===== src/rtl/ipml_reg_fifo_n.sv =====
// Register-based FIFO with valid/ready handshake on both sides.
// Head word is read combinationally from storage; flush clears pointers but keeps storage contents.
module ipml_reg_fifo_n #(
  parameter int W        = 8,
  parameter int DEPTH    = 4,
  parameter int AFULL_TH = DEPTH - 1
) (
  input  logic             clk,
  input  logic             rst_n,
  input  logic             flush,
  input  logic             data_in_valid,
  input  logic [W-1:0]     data_in,
  output logic             data_in_ready,
  input  logic             data_out_ready,
  output logic [W-1:0]     data_out,
  output logic             data_out_valid,
  output logic [$clog2(DEPTH):0] level,
  output logic             almost_full
);

  localparam int AW = $clog2(DEPTH);
  localparam logic [AW:0] DEPTH_L = (AW+1)'(DEPTH);
  localparam logic [AW:0] AFULL_L = (AW+1)'(AFULL_TH);

  logic [W-1:0]  mem_q [DEPTH];
  logic [AW-1:0] wptr_q, wptr_d;
  logic [AW-1:0] rptr_q, rptr_d;
  logic [AW:0]   level_q, level_d;
  logic          wr_en, rd_en;

  // Handshake flags depend only on registered level, never on the peer's valid/ready.
  assign data_in_ready  = (level_q != DEPTH_L);
  assign data_out_valid = (level_q != '0);
  assign data_out       = mem_q[rptr_q];
  assign level          = level_q;
  assign almost_full    = (level_q >= AFULL_L);

  assign wr_en = data_in_valid & data_in_ready & ~flush;
  assign rd_en = data_out_valid & data_out_ready & ~flush;

  always_comb begin
    wptr_d  = wptr_q;
    rptr_d  = rptr_q;
    level_d = level_q;
    if (flush) begin
      wptr_d  = '0;
      rptr_d  = '0;
      level_d = '0;
    end else begin
      if (wr_en) wptr_d = wptr_q + 1'b1;
      if (rd_en) rptr_d = rptr_q + 1'b1;
      if (wr_en && !rd_en)      level_d = level_q + 1'b1;
      else if (rd_en && !wr_en) level_d = level_q - 1'b1;
    end
  end

  always_ff @(posedge clk or negedge rst_n) begin
    if (!rst_n) begin
      wptr_q  <= '0;
      rptr_q  <= '0;
      level_q <= '0;
      for (int i = 0; i < DEPTH; i++) mem_q[i] <= '0;
    end else begin
      wptr_q  <= wptr_d;
      rptr_q  <= rptr_d;
      level_q <= level_d;
      if (wr_en) mem_q[wptr_q] <= data_in;
    end
  end

endmodule


===== config.mk =====
export PLATFORM = ihp-sg13g2
export DESIGN_NAME = ipml_reg_fifo_n
export DESIGN_NICKNAME = d
export VERILOG_FILES = /design/src/rtl/ipml_reg_fifo_n.sv
export SDC_FILE = /design/constraint.sdc
export NUM_CORES = 1
export LEC_CHECK = 0
export BUFFER_PORTS_ARGS = -buffer_cell sg13g2_buf_2
export CORE_UTILIZATION = 50
export CTS_BUF_LIST = sg13g2_buf_2
export CTS_CLUSTER_DIAMETER = 200
export DETAILED_ROUTE_END_ITERATION = 8
export PLACE_DENSITY_LB_ADDON = 0.05
export SLEW_MARGIN = 20
export SYNTH_ARGS = -nofsm -noshare
export SYNTH_HDL_FRONTEND = slang
export SYNTH_SLANG_ARGS = --single-unit

===== constraint.sdc =====
create_clock -name clk -period 0.9 [get_ports clk]
set_clock_uncertainty 0.05 [all_clocks]
set_input_delay 0.09 -clock clk [delete_from_list [all_inputs] [get_ports clk]]
set_output_delay 0.09 -clock clk [all_outputs]
set_load 0.01 [all_outputs]

===== ihp-sg13g2_excerpts/config.mk =====
# Some lines of ihp-sg13g2/config.mk
# A value set with ?= is a default, which the design's own settings replace.
export DONT_USE_CELLS += \
sg13g2_lgcp_1 \
sg13g2_sighold \
sg13g2_slgcp_1 \
sg13g2_dfrbp_2
export IO_PLACER_V ?= Metal2
export IO_PLACER_H ?= Metal3
export CORE_MARGIN ?= 17.5
export PLACE_DENSITY ?= 0.65
export MIN_ROUTING_LAYER    ?= Metal2
export MAX_ROUTING_LAYER    ?= Metal5

===== ihp-sg13g2_excerpts/tech.lef =====
# Some lines of ihp-sg13g2/lef/sg13g2_tech.lef
LAYER Metal2
  TYPE ROUTING ;
  DIRECTION VERTICAL ;
  PITCH 0.48 ;
  WIDTH 0.20 ;
END Metal2
LAYER Metal3
  TYPE ROUTING ;
  DIRECTION HORIZONTAL ;
  PITCH 0.42 ;
  WIDTH 0.20 ;
END Metal3
LAYER Metal4
  TYPE ROUTING ;
  DIRECTION VERTICAL ;
  PITCH 0.48 ;
  WIDTH 0.20 ;
END Metal4
LAYER Metal5
  TYPE ROUTING ;
  DIRECTION HORIZONTAL ;
  PITCH 0.42 ;
  WIDTH 0.20 ;
END Metal5
# Some lines of ihp-sg13g2/lef/sg13g2_stdcell.lef
SITE CoreSite
  CLASS CORE ;
  SIZE 0.48 BY 3.78 ;
END CoreSite

===== ihp-sg13g2_excerpts/setRC.tcl =====
# Some lines of ihp-sg13g2/setRC.tcl
# Resistance in kohm and capacitance in pF, per um of wire. Final timing uses extracted values instead.
set_layer_rc -layer Metal2 -resistance 2.53519E-03 -capacitance 1.69121E-04
set_layer_rc -layer Metal3 -resistance 1.54329E-03 -capacitance 1.82832E-04
set_layer_rc -layer Metal4 -resistance 6.31424E-04 -capacitance 1.66454E-04
set_layer_rc -layer Metal5 -resistance 6.84051E-04 -capacitance 8.57431E-05
set_wire_rc -signal -resistance 2.07259E-03 -capacitance 1.73072E-04
set_wire_rc -clock -resistance 2.48603E-03 -capacitance 1.44812E-04

===== ihp-sg13g2_excerpts/cells.lib =====
/* An excerpt, not the whole library; the values are those that the flow read. It holds, for a
   selection of cell families, the type with the most total area after synthesis of run 1. It also
   covers part of the worst setup path after synthesis of run 1. Some of that path's arcs have their
   delay table, in full. Where several tables fit an arc's edges, the slowest sets its delay; tables
   that set no delay on this path are left out. Other cells, attributes and tables are omitted. */
/* ihp-sg13g2/lib/sg13g2_stdcell_typ_1p20V_25C.lib */
library (sg13g2_stdcell_typ_1p20V_25C) {
  delay_model : table_lookup;
  capacitive_load_unit (1,pf);
  leakage_power_unit : "1pW";
  time_unit : "1ns";
  voltage_unit : "1V";
  nom_temperature : 25;
  nom_voltage : 1.2;
  operating_conditions (sg13g2_stdcell_typ_1p20V_25C) {
    process : 1;
    temperature : 25;
    voltage : 1.2;
  }
  lu_table_template (TIMING_DELAY_7x7ds1) {
    variable_1 : input_net_transition;
    variable_2 : total_output_net_capacitance;
  }
  cell (sg13g2_a21oi_1) {
    area : 9.072;
    cell_leakage_power : 114.477;
    pin (Y) {
      direction : "output";
      function : "!((A1*A2)+B1)";
    }
    pin (A1) {
      direction : "input";
      capacitance : 0.00301392;
    }
    pin (A2) {
      direction : "input";
      capacitance : 0.00304949;
    }
    pin (B1) {
      direction : "input";
      capacitance : 0.00287829;
    }
  }
  cell (sg13g2_buf_4) {
    area : 14.5152;
    cell_leakage_power : 337.354;
    pin (X) {
      direction : "output";
      function : "A";
      timing () {
        related_pin : "A";
        timing_sense : positive_unate;
        timing_type : combinational;
        cell_rise (TIMING_DELAY_7x7ds1) {
          index_1 ("0.0186, 0.0966, 0.174, 0.3294, 0.6408, 1.263, 2.5074");
          index_2 ("0.001, 0.0936, 0.156, 0.2592, 0.432, 0.72, 1.2");
          values ( \
            "0.0708627, 0.146472, 0.190494, 0.262318, 0.382614, 0.582578, 0.915767", \
            "0.112562, 0.189354, 0.233147, 0.305124, 0.425221, 0.625319, 0.958699", \
            "0.142069, 0.221334, 0.264958, 0.336668, 0.456993, 0.657009, 0.989728", \
            "0.186016, 0.270647, 0.313167, 0.384914, 0.504516, 0.704125, 1.03711", \
            "0.250398, 0.343617, 0.387176, 0.458528, 0.576566, 0.774763, 1.10751", \
            "0.343592, 0.452729, 0.497676, 0.567669, 0.685707, 0.882699, 1.21466", \
            "0.476174, 0.609273, 0.659483, 0.731131, 0.84833, 1.04444, 1.3752" \
          );
        }
      }
    }
    pin (A) {
      direction : "input";
      capacitance : 0.00370215;
    }
  }
  cell (sg13g2_dfrbpq_1) {
    area : 48.9888;
    cell_leakage_power : 510.516;
    pin (Q) {
      direction : "output";
      function : "IQ";
    }
    pin (CLK) {
      direction : "input";
      capacitance : 0.00276968;
    }
    pin (D) {
      direction : "input";
      capacitance : 0.00141962;
    }
    pin (RESET_B) {
      direction : "input";
      capacitance : 0.00508666;
    }
    ff (IQ,IQN) {
      clear : "RESET_B'";
      clocked_on : "CLK";
      next_state : "D";
    }
  }
  cell (sg13g2_mux2_1) {
    area : 18.144;
    cell_leakage_power : 246.339;
    pin (X) {
      direction : "output";
      function : "(!S*A0)+(S*A1)";
      timing () {
        related_pin : "S";
        timing_sense : negative_unate;
        timing_type : combinational;
        when : "(A0 * !A1)";
        cell_fall (TIMING_DELAY_7x7ds1) {
          index_1 ("0.0186, 0.0966, 0.174, 0.3294, 0.6408, 1.263, 2.5074");
          index_2 ("0.001, 0.0234, 0.039, 0.0648, 0.108, 0.18, 0.3");
          values ( \
            "0.138607, 0.204684, 0.240811, 0.299048, 0.395457, 0.555442, 0.821987", \
            "0.171992, 0.237997, 0.274246, 0.332492, 0.428918, 0.58914, 0.855724", \
            "0.193266, 0.259153, 0.295551, 0.353757, 0.450214, 0.610351, 0.876965", \
            "0.223782, 0.289763, 0.326061, 0.384371, 0.480781, 0.640974, 0.90745", \
            "0.268417, 0.334422, 0.370815, 0.429111, 0.525507, 0.685743, 0.952196", \
            "0.330238, 0.396961, 0.433315, 0.491585, 0.588106, 0.748273, 1.01484", \
            "0.412935, 0.481315, 0.517845, 0.576458, 0.672935, 0.833431, 1.0999" \
          );
        }
      }
    }
    pin (A0) {
      direction : "input";
      capacitance : 0.00278055;
    }
    pin (A1) {
      direction : "input";
      capacitance : 0.00288461;
    }
    pin (S) {
      direction : "input";
      capacitance : 0.00505031;
    }
  }
  cell (sg13g2_nor2_1) {
    area : 7.2576;
    cell_leakage_power : 82.9235;
    pin (Y) {
      direction : "output";
      function : "!(A+B)";
    }
    pin (A) {
      direction : "input";
      capacitance : 0.00304068;
    }
    pin (B) {
      direction : "input";
      capacitance : 0.00291906;
    }
  }
}

---- Word-level counts from Yosys, hierarchy flattened ----
Index checks and enable logic that the tools add are counted.
word-level totals
  output and inout port bits .............. 14
  logic and storage cells ................. 45
  register bits ........................... 39
  input port bits ......................... 13
cells by class
  bitwise logic cells ..................... 7
  magnitude comparators ................... 4
  reductions and logical operators ........ 9
  equality and inequality tests ........... 1
  mux-type cells .......................... 13
  add/subtract/negate cells ............... 4
operators with widths
  cell                 number
  $bwmux 32            1
  $mux 8               3
  $bmux 8 s2           1
  $demux 8 s2          1
  $mux 3               3
  $mux 2               4
  $ge 3x3->1 const B   2
  $not 2->3            2
  $reduce_bool 3->1    2
  $add 2x1->2 const B  2
  $and 1x1->1          4
  $reduce_bool 2->1    2
  $add 3x1->3 const B  1
  $ge 3x2->1 const B   1
  $logic_and 1x1->1    3
  $lt 3x1->1 const B   1
  $ne 3x3->1 const B   1
  $sub 3x1->3 const B  1
  $logic_not 1->1      2
  $not 1->1            1

---- Logic depth before layout (Yosys ltp) ----
Gate-level depths: netlist of run 1.
  depth after elaboration ................. 8
  mapped depth ............................ 6
  mapped depth without buffers ............ 4

---- Least setup slack after synthesis of run 1 ----
Ideal clock, no wire load.
  kind .................................... register to register
  start ................................... register level_q[1] (netlist: level[1])
  end ..................................... register mem_q[0] (netlist bit)
  arrival ................................. 773 ps
  setup time .............................. 122 ps
  setup slack ............................. -45 ps
  cell stages (with the launch flop) ...... 7
  path through ............................ dfrbpq_1 -> buf_8 -> nor2_2 -> nand2_2 -> nand4_1 -> buf_4 -> mux2_1
on the way
  cells in the longest elaborated chain, start to end .. 3
ends and longest elaborated chain
  element                        line  text
  start, declared                28    logic [AW:0] level_q, level_d;
  start signal, assigned         66    level_q <= level_d;
  $ne 3x3->1                     32    assign data_in_ready = (level_q != DEPTH_L);
  via data_in_ready              13    output logic data_in_ready,
  $and 1x1->1 (2 in a row)       38    assign wr_en = data_in_valid & data_in_ready & ~flush;
  end signal, assigned by index  67    if (wr_en) mem_q[wptr_q] <= data_in;
  end, declared                  25    logic [W-1:0] mem_q [DEPTH];
The timed path passes the listed nets, and every way through them passes these cells.
A chain may end at the register's enable or synchronous reset.

---- Final worst setup path of run 1 ----
  start ................................... register rptr_q[0]
  end ..................................... output port data_out[2]
on the way
  cells in the longest elaborated chain, start to end .. 4
ends and longest elaborated chain
  element                                    line  text
  start, declared                            27    logic [AW-1:0] rptr_q, rptr_d;
  start signal, assigned                     65    rptr_q <= rptr_d;
  $not 2->3 (implied by the code)            34    assign data_out = mem_q[rptr_q];
  $bmux 8 s2                                 34
  $mux 8 (implied by the code) (2 in a row)  34
  end, declared                              15    output logic [W-1:0] data_out,
No other way between the ends. The select of a mux whose other input is x is not followed.

---- The excerpt's cells in the synthesized netlist of run 1 ----
cells by type
  cell              number  total area (sq um)
  dfrbpq_1          39      1910.6
  mux2_1            33      598.8
  buf_4             4       58.1
  a21oi_1           4       36.3
  nor2_1            5       36.3
  other types (24)  49      736.6
  total             134     3376.6

---- Slew, load and delay along the worst setup path after synthesis of run 1 ----
Ideal clock, no wire load.
launch
  kind .................................... register to register
  launch clock arrival .................... 0.0000 ns
arcs
  cell      arc       edges         slew at the input (ns)  load (pF)  arc delay (ns)  output arrival (ns)
  dfrbpq_1  CLK -> Q  rise -> fall  0.0000                  0.0184     0.1879          0.1879
  buf_8     A -> X    fall -> fall  0.0644                  0.0302     0.0953          0.2832
  nor2_2    B -> Y    fall -> rise  0.0283                  0.0121     0.0683          0.3515
  nand2_2   B -> Y    rise -> fall  0.0709                  0.0158     0.0846          0.4362
  nand4_1   C -> Y    fall -> rise  0.0673                  0.0039     0.0622          0.4984
  buf_4     A -> X    rise -> rise  0.0466                  0.0408     0.1185          0.6168
  mux2_1    S -> X    rise -> fall  0.0577                  0.0014     0.1566          0.7734
at the end point
  arrival ................................. 0.7734 ns
  data required time ...................... 0.7283 ns
  setup slack ............................. -0.0451 ns

==> reports/metrics.yaml, run 1 <==
status:
  status: "finished, violations left"
  violations: "setup timing"
routing:
  drt-total-wl_mm: 6.451
  via_count: 1368
  first_pass_iters: 4
  viasPerCell: 6.080
  first_iter_violations: 53
  drcViolationCount: 0
  routedWlPerCell_um: 28.67
  ant_nets: 0
die:
  core_um2: 6477
  rows: 21
  dieHeight_um: 117.2
  dieArea_um2: 13730
  ios: 27
  nWellTaps: 0
  die_x_um: 117.2
  initial_utilization_pct: 52.13
yosys:
  seq_area_frac_synth_pct: 56.58
  syn-num-nets: 147
  synth.most_common_cell: "dfrbpq_1"
  yosys.area.top_type_share_pct: 56.58
  yosysUniqueCellTypes: 29
  ys.warnings.count: 1
  synth-main-ff-cell: "dfrbpq_1"
  post_synth_inst_count: 134
  synth_largest_area_cell: "dfrbpq_1"
  syn_area_um2: 3377
  avgSynthCellArea_um2: 25.20
  synth-seq-cells: 39
  synth_area_leaders: "dfrbpq_1, mux2_1, mux4_1"
  yosys-top-cells-count: "dfrbpq_1, mux2_1, mux4_1"
final_layout:
  drive_gt1_share_pct: 40.00
  fillers: 272
  syn_to_final_growth_pct: 36.97
  n_antenna_cell: 0
  layout.nets: 233
timing:
  worst_slew_pin_slew_ps: 220.8
  setup_viol_count_final: 46
  hold_viol: 0
  finalCritPeriodShare_pct: 113.2
  max_freq_mhz: 981.2
  whs_ps: 81.72
  slew_viol_final: 0
  fin_crit_ps: 1019
  drv_fanout: 0
  rsz0062_at_grt: "yes"
  relSlewSlack_pct: 91.19
  fin_ws_ps: -119.2
pwr:
  p_sw_mw: 0.7972
  combPwrFrac_pct: 16.8
  p_int_mw: 3.700
  power.share.sequential_pct: 67.0
  peakVddDrop_mv: 5.252
  power_density_nw_per_um2: 972.3
  sw_frac_of_total_pct: 17.73
  pwr-share-clk_pct: 16.2
  p_leak_nw: 158.8
  p_total_mw: 4.497
flow_run:
  maxCapViolCount: 0
global_route:
  grt_max_degree: 9
  grt_pass1_vias: 1512
  grt.total_usage_pct: 6.582
  grt_overflow_total: 0
  grt_pass1_wl_mm: 9.856
  antenna_found_initial: 0
placement:
  portBuffers: 26
  place_congestion: 0.4698
  hpwlAfterDp_mm: 4.197
clock_network:
  cts_sinks: 39
  cts_made_buffers: 9
  cts_root_buf: "buf_2"
  cts_max_level: 3
  cts_tree: "built"
  clk_pin_slew_ps: 70
  clock_path_buffers: 2
  clkLatencyLatePin_ps: 250
setup_path:
  cp.arrival_ps: 880
  cpMaxStageDelayCell: "dfrbpq_2"
  worstPathRequired_ps: 760
  crit_path_end_kind: "output pin"
  start_kind: "flop"
  rrSetupSlack_ps: -80
  max_stage_delay_ps: 220
  worstPathCellList: "buf_8 > mux4_1 > buf_2"
  crit_type: "reg2out"
  crit_fanout: 5
hold_path:
  worstHoldPathType: "in2reg"
==> kinds of logic (layout without fill, tap and decap cells) <==
family	Yosys count	after routing	share of synthesized area [%]
flops	39	39	56.58
compound gates	8	8	2.579
simple gates	30	30	8.598
buf+inv	13	104	4.191
xor+xnor	3	3	1.290
mux	41	41	26.76
==> flip-flops by register name (all words and copies together), names as in the netlist <==
name and cells:
level 3, mem_q 32, rptr_q 2, wptr_q 2
==> worst paths after layout <==
kind / startpoint / to / cells past startpoint
hold reg to reg: mem_q[10]$_DFFE_PN0P_ / mem_q[10]$_DFFE_PN0P_ / 1
min in group asynchronous: rst_n / mem_q[19]$_DFFE_PN0P_ / 2
setup reg to reg: wptr_q[1]$_DFFE_PN0P_ / mem_q[7]$_DFFE_PN0P_ / 4
max in group asynchronous: rst_n / mem_q[16]$_DFFE_PN0P_ / 3
hold / removal: flush / level[0]$_DFFE_PN0P_ / 3
setup / recovery: rptr_q[0]$_DFFE_PN0P_ / data_out[2] / 3
==> placed cells by master, fill, tap and decap left out, types with 2 or more instances in the layout <==
master,instances
xor2_1,2
buf_1,21
dfrbpq_2,4
inv_1,3
nand3_1,2
mux4_1,8
nand2_2,5
nor2_1,5
buf_8,22
dlygate4sd3_1,9
or3_1,2
dfrbpq_1,35
nor3_2,2
nand2b_1,2
mux2_1,33
nor4_2,2
a21oi_2,4
nand4_1,2
buf_2,46
nor2_2,2
==> through the flow <==
step           TNS, ps  cells  instance area (um2)  setup slack (ps)  utilization, %
2_1_floorplan   -275.9    134                 3391            -16.08               -
3_3_place_gp    -611.9    184                 3854            -49.77           59.50
3_5_place_dp    -933.6    184                 3854            -74.15           59.50
4_1_cts          -1625    218                 4375            -149.5           67.54
5_1_grt          -5669    225                 4625            -204.1           71.40
6_report         -2976    225                 4625            -119.2           71.40
==> repair_timing <==
item / CTS / global route
cloned: 0 / 0
hold buffers: 8 / 1
gates resized for setup: 23 / 22
pin swaps: 3 / 8
setup buffers: 10 / 8
hold endpoints to repair: 30 / 2
setup endpoints to repair: 47 / 50
==> worst max-delay path: cells and delay by family (launching register included) <==
family | cells | cell delay [ps]
buf+inv | 2 | 180
flops | 1 | 220
mux | 1 | 220
==> per-layer routing <==
metal / part of all wire [%] / wire, um / GRT usage (%) / up-vias
Metal5: 0 / 0 / 0 / -
Metal4: 3.5 / 229 / 0 / 0
Metal3: 44 / 2852 / 10.65 / 31
Metal1: - / - / - / 705
Metal2: 52 / 3368 / 16.41 / 632
==> power groups by stage <==
stage               Sequential (mW)  Combinational [mW]  Clock [mW]
floorplan                      3.00               0.435           0
global placement               3.05               0.637           0
detailed placement             3.05               0.651           0
CTS                            3.01               0.722       0.751
global route                   3.04               0.825       0.832
finish                         3.01               0.757       0.729
==> area by class of cell <==
| cell class | instances | area, um2 | share of cell area, % |
|---|---|---|---|
| timing repair buffer | 85 | 1159 | 25.07 |
| multi-input combinational | 82 | 1388 | 30.01 |
| clock buffer | 15 | 136.1 | 2.942 |
| inverter | 3 | 18.14 | 0.3923 |
| sequential | 39 | 1918 | 41.47 |
| clock inverter | 1 | 5.443 | 0.1177 |
No activity file was read; power rests on OpenSTA's default activity.
==> inputs of run 2 (changes only) <==
Settings changed: RECOVER_POWER set to 100, SETUP_SLACK_MARGIN set to 0.3.
==> run 2 against run 1 <==
The flow still finishes with violations (setup timing). Core utilization is 3.6 points lower. Routed wire length is 7.6% lower. Combinational power is 5.0% lower. Global-route usage is 0.30 points lower. Die area stayed put. Register-to-register slack better by 20 ps. Sequential power hardly changed. Critical endpoint is now data_out[7].
==> reports/metrics.yaml, run 2 (synthesis results as in run 1) <==
timing:
  hold_viol: 0  # unchanged
  finalCritPeriodShare_pct: 114.0  # was 113.2%
  rsz0062_at_grt: "yes"  # unchanged
  slew_viol_final: 0  # unchanged
  relSlewSlack_pct: 90.17  # was 91.19%
  max_freq_mhz: 974.4  # was 981.2 MHz
  fin_crit_ps: 1026  # was 1019 ps
  worst_slew_pin_slew_ps: 246.4  # was 220.8 ps
  fin_ws_ps: -126.2  # was -119.2 ps
  setup_viol_count_final: 42  # was 46
  drv_fanout: 0  # unchanged
global_route:
  grt_pass1_wl_mm: 9.417  # was 9.856 mm
  grt_pass1_vias: 1432  # was 1512
  antenna_found_initial: 0  # unchanged
  grt_max_degree: 9  # unchanged
  grt_overflow_total: 0  # unchanged
  grt.total_usage_pct: 6.284  # was 6.582%
final_layout:
  drive_gt1_share_pct: 35.94  # was 40.00%
  utilization_pct: 67.79  # was 71.40%
  largest_reg_flops: 32  # unchanged
  final_cells: 217  # was 225
  layout.nets: 225  # was 233
  top_register: "mem_q"  # unchanged
  mostFrequentLayoutCell: "buf_2"  # unchanged
  final_cell_mix: "buf_2, dfrbpq_1, mux2_1"  # unchanged
  n_antenna_cell: 0  # unchanged
  syn_to_final_growth_pct: 30.04  # was 36.97%
  final_area_um2: 4391  # was 4625 um2
setup_path:
  crit_family: "flip-flops"  # unchanged
  path_buf_inv: 2  # unchanged
  start_kind: "flop"  # unchanged
  ff2ff_path_depth: 5  # was 4
  crit_fanout: 5  # unchanged
  crit_path_end_kind: "output pin"  # unchanged
  timing.rr.end: "mem_q[13]$_DFFE_PN0P_"  # was mem_q[7]$_DFFE_PN0P_
  crit_type: "reg2out"  # unchanged
  rr_startpoint: "level[0]$_DFFE_PN0P_"  # was wptr_q[1]$_DFFE_PN0P_
  rrSetupSlack_ps: -60  # was -80 ps
  cpMaxStageDelayCell: "dfrbpq_2"  # unchanged
  cp.arrival_ps: 890  # was 880 ps
  max_stage_delay_ps: 230  # was 220 ps
  worstPathCellList: "buf_8 > mux4_1 > buf_2"  # unchanged
  worstPathRequired_ps: 760  # about the same
placement:
  portBuffers: 26  # unchanged
  hpwlAfterDp_mm: 3.991  # was 4.197 mm
  dp.cells: 176  # was 184
  dpl_cell_area_um2: 3799  # was 3854 um2
  place_congestion: 0.4663  # was 0.4698
die:
  core_um2: 6477  # unchanged
  nWellTaps: 0  # unchanged
  initial_utilization_pct: 52.13  # unchanged
  dieArea_um2: 13730  # unchanged
  dieHeight_um: 117.2  # unchanged
  rows: 21  # unchanged
  ios: 27  # unchanged
  die_x_um: 117.2  # unchanged
pwr:
  peakVddDrop_mv: 5.044  # was 5.252 mV
  power_density_nw_per_um2: 1014  # was 972.3 nW/um2
  p_leak_nw: 172.1  # was 158.8 nW
  p_total_mw: 4.453  # was 4.497 mW
clock_network:
  clock_path_buffers: 2  # unchanged
  cts_made_buffers: 9  # unchanged
  cts_max_level: 3  # unchanged
  clk_pin_slew_ps: 80  # was 70 ps
  cts_sinks: 39  # unchanged
  cts_root_buf: "buf_2"  # unchanged
  clkLatencyLatePin_ps: 250  # about the same
  cts_tree: "built"  # unchanged
routing:
  ant_nets: 0  # unchanged
  drcViolationCount: 0  # unchanged
  drt-total-wl_mm: 5.958  # was 6.451 mm
  first_iter_violations: 34  # was 53
  first_pass_iters: 4  # unchanged
  wl_metal3_mm: 2.555  # was 2.852 mm
  drt-metal2-wl_mm: 3.202  # was 3.368 mm
  routedWlPerCell_um: 27.46  # was 28.67 um
  viasPerCell: 6.106  # was 6.080
  dr_wl_metal4_um: 200  # was 229 um
  via_count: 1325  # was 1368
flow_run:
  maxCapViolCount: 0  # unchanged
hold_path:
  hold_depth: 3  # unchanged
  min_from: "flush"  # unchanged
  worstHoldPathType: "in2reg"  # unchanged
  hold-path-endpoint: "rptr_q[0]$_DFFE_PN0P_"  # was level[0]$_DFFE_PN0P_
status:
  status: "finished, violations left"  # unchanged
  violations: "setup timing"  # unchanged
==> run 2: cell count changes in the layout (fill, tap and decap cells not counted), sizes merged <==
cell	before	now
buf	91	83
==> run 2: worst register-to-register path: cells and delay by family (launching register included) <==
kind          cells  stage delay, ps
buf+inv           1             150
flops             1             230
mux               1             140
simple gates      3             280
==> run 2: power by group <==
part	total, mW	internal (mW)	switching (mW)
clock network	0.725	0.327	0.398
registers	3.01	2.87	0.137
logic	0.719	0.477	0.241
==> run 2: stage by stage <==
step	TNS, ps	hold slack [ps]	setup slack [ps]
after global placement	0	220.9	28.67
after CTS	-1144	30.59	-139.6
after detailed placement	-10.70	225.0	-4.220
final	-2125	39.16	-126.2
after floorplan	-250.1	137.0	-15.18
after global routing	-5265	16.66	-197.7
==> run 2: what timing repair did <==
| item | in CTS | in global routing |
|---|---|---|
| setup endpoints to repair | 53 | 53 |
| hold buffers | 9 | 0 |
| endpoints found under the hold margin | 18 | 0 |
| cloned | 0 | 0 |
| pin swaps | 9 | 6 |
| resized for setup | 27 | 8 |
| setup buffers | 8 | 8 |
==> run 2: worst max path at each step <==
stage	start	end	slack, ps	cells past startpoint
after floorplan	level[1]$_DFFE_PN0P_	mem_q[0]$_DFFE_PN0P_	-20	6
after global placement	level[0]$_DFFE_PN0P_	mem_q[6]$_DFFE_PN0P_	30	5
after detailed placement	level[0]$_DFFE_PN0P_	mem_q[13]$_DFFE_PN0P_	-4	5
after CTS	rptr_q[0]$_DFFE_PN0P_	data_out[7]	-140	3
after global routing	rptr_q[0]$_DFFE_PN0P_	data_out[7]	-200	3
final	rptr_q[0]$_DFFE_PN0P_	data_out[7]	-130	3
==> run 2: area by class of cell <==
cell class / instances / area (um2)
Sequential cell: 39 / 1918
Clock buffer: 15 / 136.1
Timing Repair Buffer: 77 / 938.0
Fill cell: 269 / 2087
Multi-Input combinational cell: 82 / 1377
Inverter: 3 / 16.33
Clock inverter: 1 / 5.443
==> run 2: metal layers <==
layer   vias to the layer above  GRT usage (%)  part of all wire, %
Metal1                      687              -                    -
Metal2                      606          17.07                   54
Metal3                       32          9.119                   43
Metal4                        0              0                  3.4
Metal5                        -              0                    0
==> inputs of run 3 (changes only) <==
Settings changed: ABC_AREA set to 1.
==> run 3 against run 2 <==
The run still ends with setup timing unresolved. Clock power fell by 0.6%. Sequential power up 21%. Hold slack worse by 17 ps. Die area rose by 0.34%. Global-route usage up 0.87 points. Synthesized cell count rose by 60%. Highest routed layer unchanged.
==> reports/metrics.yaml, run 3 <==
setup_path:
  rrSetupSlack_ps: -220  # was -60 ps
  max_stage_delay_ps: 200  # was 230 ps
  start_kind: "flop"  # unchanged
  timing.rr.end: "level[2]$_DFFE_PN0P_"  # was mem_q[13]$_DFFE_PN0P_
  worstPathRequired_ps: 980  # was 760 ps
  endpoint: "level[2]$_DFFE_PN0P_"  # was data_out[7]
  cp.arrival_ps: 1200  # was 890 ps
  ff2ff_path_depth: 10  # was 5
  critPathLaunch: "level[1]$_DFFE_PN0P_"  # was rptr_q[0]$_DFFE_PN0P_
  worstPathCellList: "nor2_2 > nand2_2 > nand3_1 > buf_2 > buf_8 > o21ai_1 > nand2_2 > nand2_1 > nand2_1 > nor2b_1"  # was buf_8 > mux4_1 > buf_2
  crit_fanout: 6  # was 5
  crit_type: "reg2reg"  # was reg2out
  cpMaxStageDelayCell: "dfrbpq_2"  # unchanged
  rr_startpoint: "level[1]$_DFFE_PN0P_"  # was level[0]$_DFFE_PN0P_
  crit_path_end_kind: "flop"  # was output pin
die:
  rows: 21  # unchanged
  die_x_um: 117.4  # was 117.2 um
  dieHeight_um: 117.4  # was 117.2 um
  dieArea_um2: 13780  # was 13730 um2
  nWellTaps: 0  # unchanged
  initial_utilization_pct: 52.07  # was 52.13%
  ios: 27  # unchanged
  core_um2: 6516  # was 6477 um2
pwr:
  pwr-share-clk_pct: 11.1  # was 16.3%
  sw_frac_of_total_pct: 27.28  # was 17.43%
  power.share.sequential_pct: 55.9  # was 67.6%
  combPwrFrac_pct: 33.0  # was 16.1%
  power_density_nw_per_um2: 1389  # was 1014 nW/um2
  p_int_mw: 4.746  # was 3.676 mW
  p_leak_nw: 153.3  # was 172.1 nW
  p_sw_mw: 1.780  # was 0.7762 mW
  peakVddDrop_mv: 7.427  # was 5.044 mV
global_route:
  antenna_found_initial: 0  # unchanged
  grt_overflow_total: 0  # unchanged
  grt_max_degree: 9  # unchanged
  grt_pass1_wl_mm: 10.82  # was 9.417 mm
  grt.total_usage_pct: 7.149  # was 6.284%
  grt_pass1_vias: 1713  # was 1432
routing:
  first_pass_iters: 4  # unchanged
  routedWlPerCell_um: 23.03  # was 27.46 um
  via_count: 1765  # was 1325
  drt-total-wl_mm: 6.955  # was 5.958 mm
  viasPerCell: 5.844  # was 6.106
  ant_nets: 0  # unchanged
  first_iter_violations: 80  # was 34
  drcViolationCount: 0  # unchanged
hold_path:
  worstHoldPathType: "in2reg"  # unchanged
yosys:
  seq_area_frac_synth_pct: 56.32  # was 56.58%
  ys.warnings.count: 1  # unchanged
  synth-seq-cells: 39  # unchanged
  post_synth_inst_count: 214  # was 134
  syn-num-nets: 227  # was 147
  yosys-top-cells-count: "nand2_1, dfrbpq_1, o21ai_1"  # was dfrbpq_1, mux2_1, mux4_1
  avgSynthCellArea_um2: 15.85  # was 25.20 um2
  syn_area_um2: 3393  # was 3377 um2
  yosysUniqueCellTypes: 17  # was 29
  synth_largest_area_cell: "dfrbpq_1"  # unchanged
  synth.most_common_cell: "nand2_1"  # was dfrbpq_1
  synth_area_leaders: "dfrbpq_1, nand2_1, o21ai_1"  # was dfrbpq_1, mux2_1, mux4_1
  yosys.area.top_type_share_pct: 56.32  # was 56.58%
  synth-main-ff-cell: "dfrbpq_1"  # unchanged
final_layout:
  n_antenna_cell: 0  # unchanged
  fillers: 292  # was 269
  mostFrequentLayoutCell: "buf_2"  # unchanged
  layout.nets: 310  # was 225
  final_cell_mix: "buf_2, o21ai_1, dfrbpq_1"  # was buf_2, dfrbpq_1, mux2_1
  top_register: "mem_q"  # unchanged
  final_area_um2: 4699  # was 4391 um2
  syn_to_final_growth_pct: 38.50  # was 30.04%
  largest_reg_flops: 32  # unchanged
  final_cells: 302  # was 217
  drive_gt1_share_pct: 43.38  # was 35.94%
placement:
  dp.cells: 267  # was 176
  post-place-ws_ps: -198.1  # was -4.220 ps
  place_congestion: 0.4664  # was 0.4663
  dpl_cell_area_um2: 4052  # was 3799 um2
  hpwlAfterDp_mm: 4.693  # was 3.991 mm
  portBuffers: 26  # unchanged
clock_network:
  cts_sinks: 39  # unchanged
  cts_max_level: 3  # unchanged
  cts_root_buf: "buf_2"  # unchanged
  clk_pin_slew_ps: 70  # was 80 ps
  cts_made_buffers: 9  # unchanged
  clkLatencyLatePin_ps: 260  # was 250 ps
  cts_tree: "built"  # unchanged
  clock_path_buffers: 2  # unchanged
flow_run:
  maxCapViolCount: 0  # unchanged
status:
  violations: "setup timing"  # unchanged
  status: "finished, violations left"  # unchanged
timing:
  fin_crit_ps: 1122  # was 1026 ps
  slew_viol_final: 0  # unchanged
  setup_viol_count_final: 50  # was 42
  hold_viol: 0  # unchanged
  rsz0062_at_grt: "yes"  # unchanged
  drv_fanout: 0  # unchanged
  max_freq_mhz: 891.5  # was 974.4 MHz
  fin_ws_ps: -221.7  # was -126.2 ps
  relSlewSlack_pct: 90.38  # was 90.17%
  finalSetupTns_ps: -6602  # was -2125 ps
  worst_slew_pin_slew_ps: 241.3  # was 246.4 ps
  finalCritPeriodShare_pct: 124.6  # was 114.0%
==> run 3: cell types whose count changed after synthesis, moves of 3 or more <==
cell     change
a22oi_1      +8
buf_1        +3
o21ai_1     +35
nand3_1      +5
mux4_1       -8
inv_1       +15
a21oi_1     +17
mux2_1      -33
nand2_1     +57
buf_2        -4
==> run 3: kinds of logic (layout without fill, tap and decap cells) <==
kind of cell,Yosys count,in the layout,share of synthesized area (%)
AOI/OAI and AO/OA,65,65,17.80
xor gates and xnor gates,1,1,0.4278
buffers and inverters,29,117,7.327
DFF,39,39,56.32
and+or+nand+nor,80,80,18.13
==> run 3: layout make-up <==
type	instances	area [um2]	area share, %
clock buffer	15	136.1	2.896
inverter	19	130.6	2.780
timing repair buffer	82	1063	22.63
sequential	39	1920	40.85
clock inverter	1	5.443	0.1158
multi-input combinational	146	1444	30.73
==> run 3: power groups by stage <==
stage / Clock (mW) / Sequential, mW / Combinational [mW]
final: 0.721 / 3.65 / 2.16
after global routing: 0.798 / 3.69 / 2.37
after CTS: 0.737 / 3.62 / 1.96
after detailed placement: 0 / 3.63 / 1.69
after global placement: 0 / 3.61 / 1.63
after floorplan: 0 / 3.56 / 1.09
==> run 3: through the flow <==
step / hold WS (ps) / utilization [%] / total power [mW]
final: 22.08 / 72.12 / 6.526
after floorplan: 98.72 / - / 4.651
after global routing: 1.141 / 72.12 / 6.855
after detailed placement: 230.9 / 62.18 / 5.321
after CTS: 3.632 / 68.70 / 6.320
after global placement: 229.2 / 62.18 / 5.246
==> run 3: what timing repair did <==
item                                    CTS  global route
pin swaps                                17            14
setup buffers                             8             8
gates resized for setup                  36            28
endpoints found under the setup margin   53            53
hold buffers                              2             1
hold endpoints to repair                  5             1
==> run 3: layer usage <==
layer | vias up | global-route usage, % | wire [um]
Metal1 | 908 | - | -
Metal2 | 807 | 20.32 | 4047
Metal3 | 50 | 9.677 | 2669
Metal4 | 0 | 0 | 239
Metal5 | - | 0 | 0
==> run 3: worst max-delay path, delay by kind of cell (launching register included) <==
kind            cells  cell delay [ps]
flops               1              200
compound gates      1               60
buf+inv             2              200
simple gates        7              510
==> run 3: how the worst min path moves through the flow <==
stage / startpoint / endpoint / slack, ps / cells past startpoint
2_1_floorplan: flush / rptr_q[0]$_DFFE_PN0P_ / 100 / 1
3_3_place_gp: mem_q[5]$_DFFE_PN0P_ / mem_q[5]$_DFFE_PN0P_ / 230 / 2
3_5_place_dp: mem_q[8]$_DFFE_PN0P_ / mem_q[8]$_DFFE_PN0P_ / 230 / 2
4_1_cts: data_in[7] / mem_q[31]$_DFFE_PN0P_ / 4 / 3
5_1_grt: data_in[7] / mem_q[31]$_DFFE_PN0P_ / 1 / 3
6_report: data_in[3] / mem_q[27]$_DFFE_PN0P_ / 20 / 3
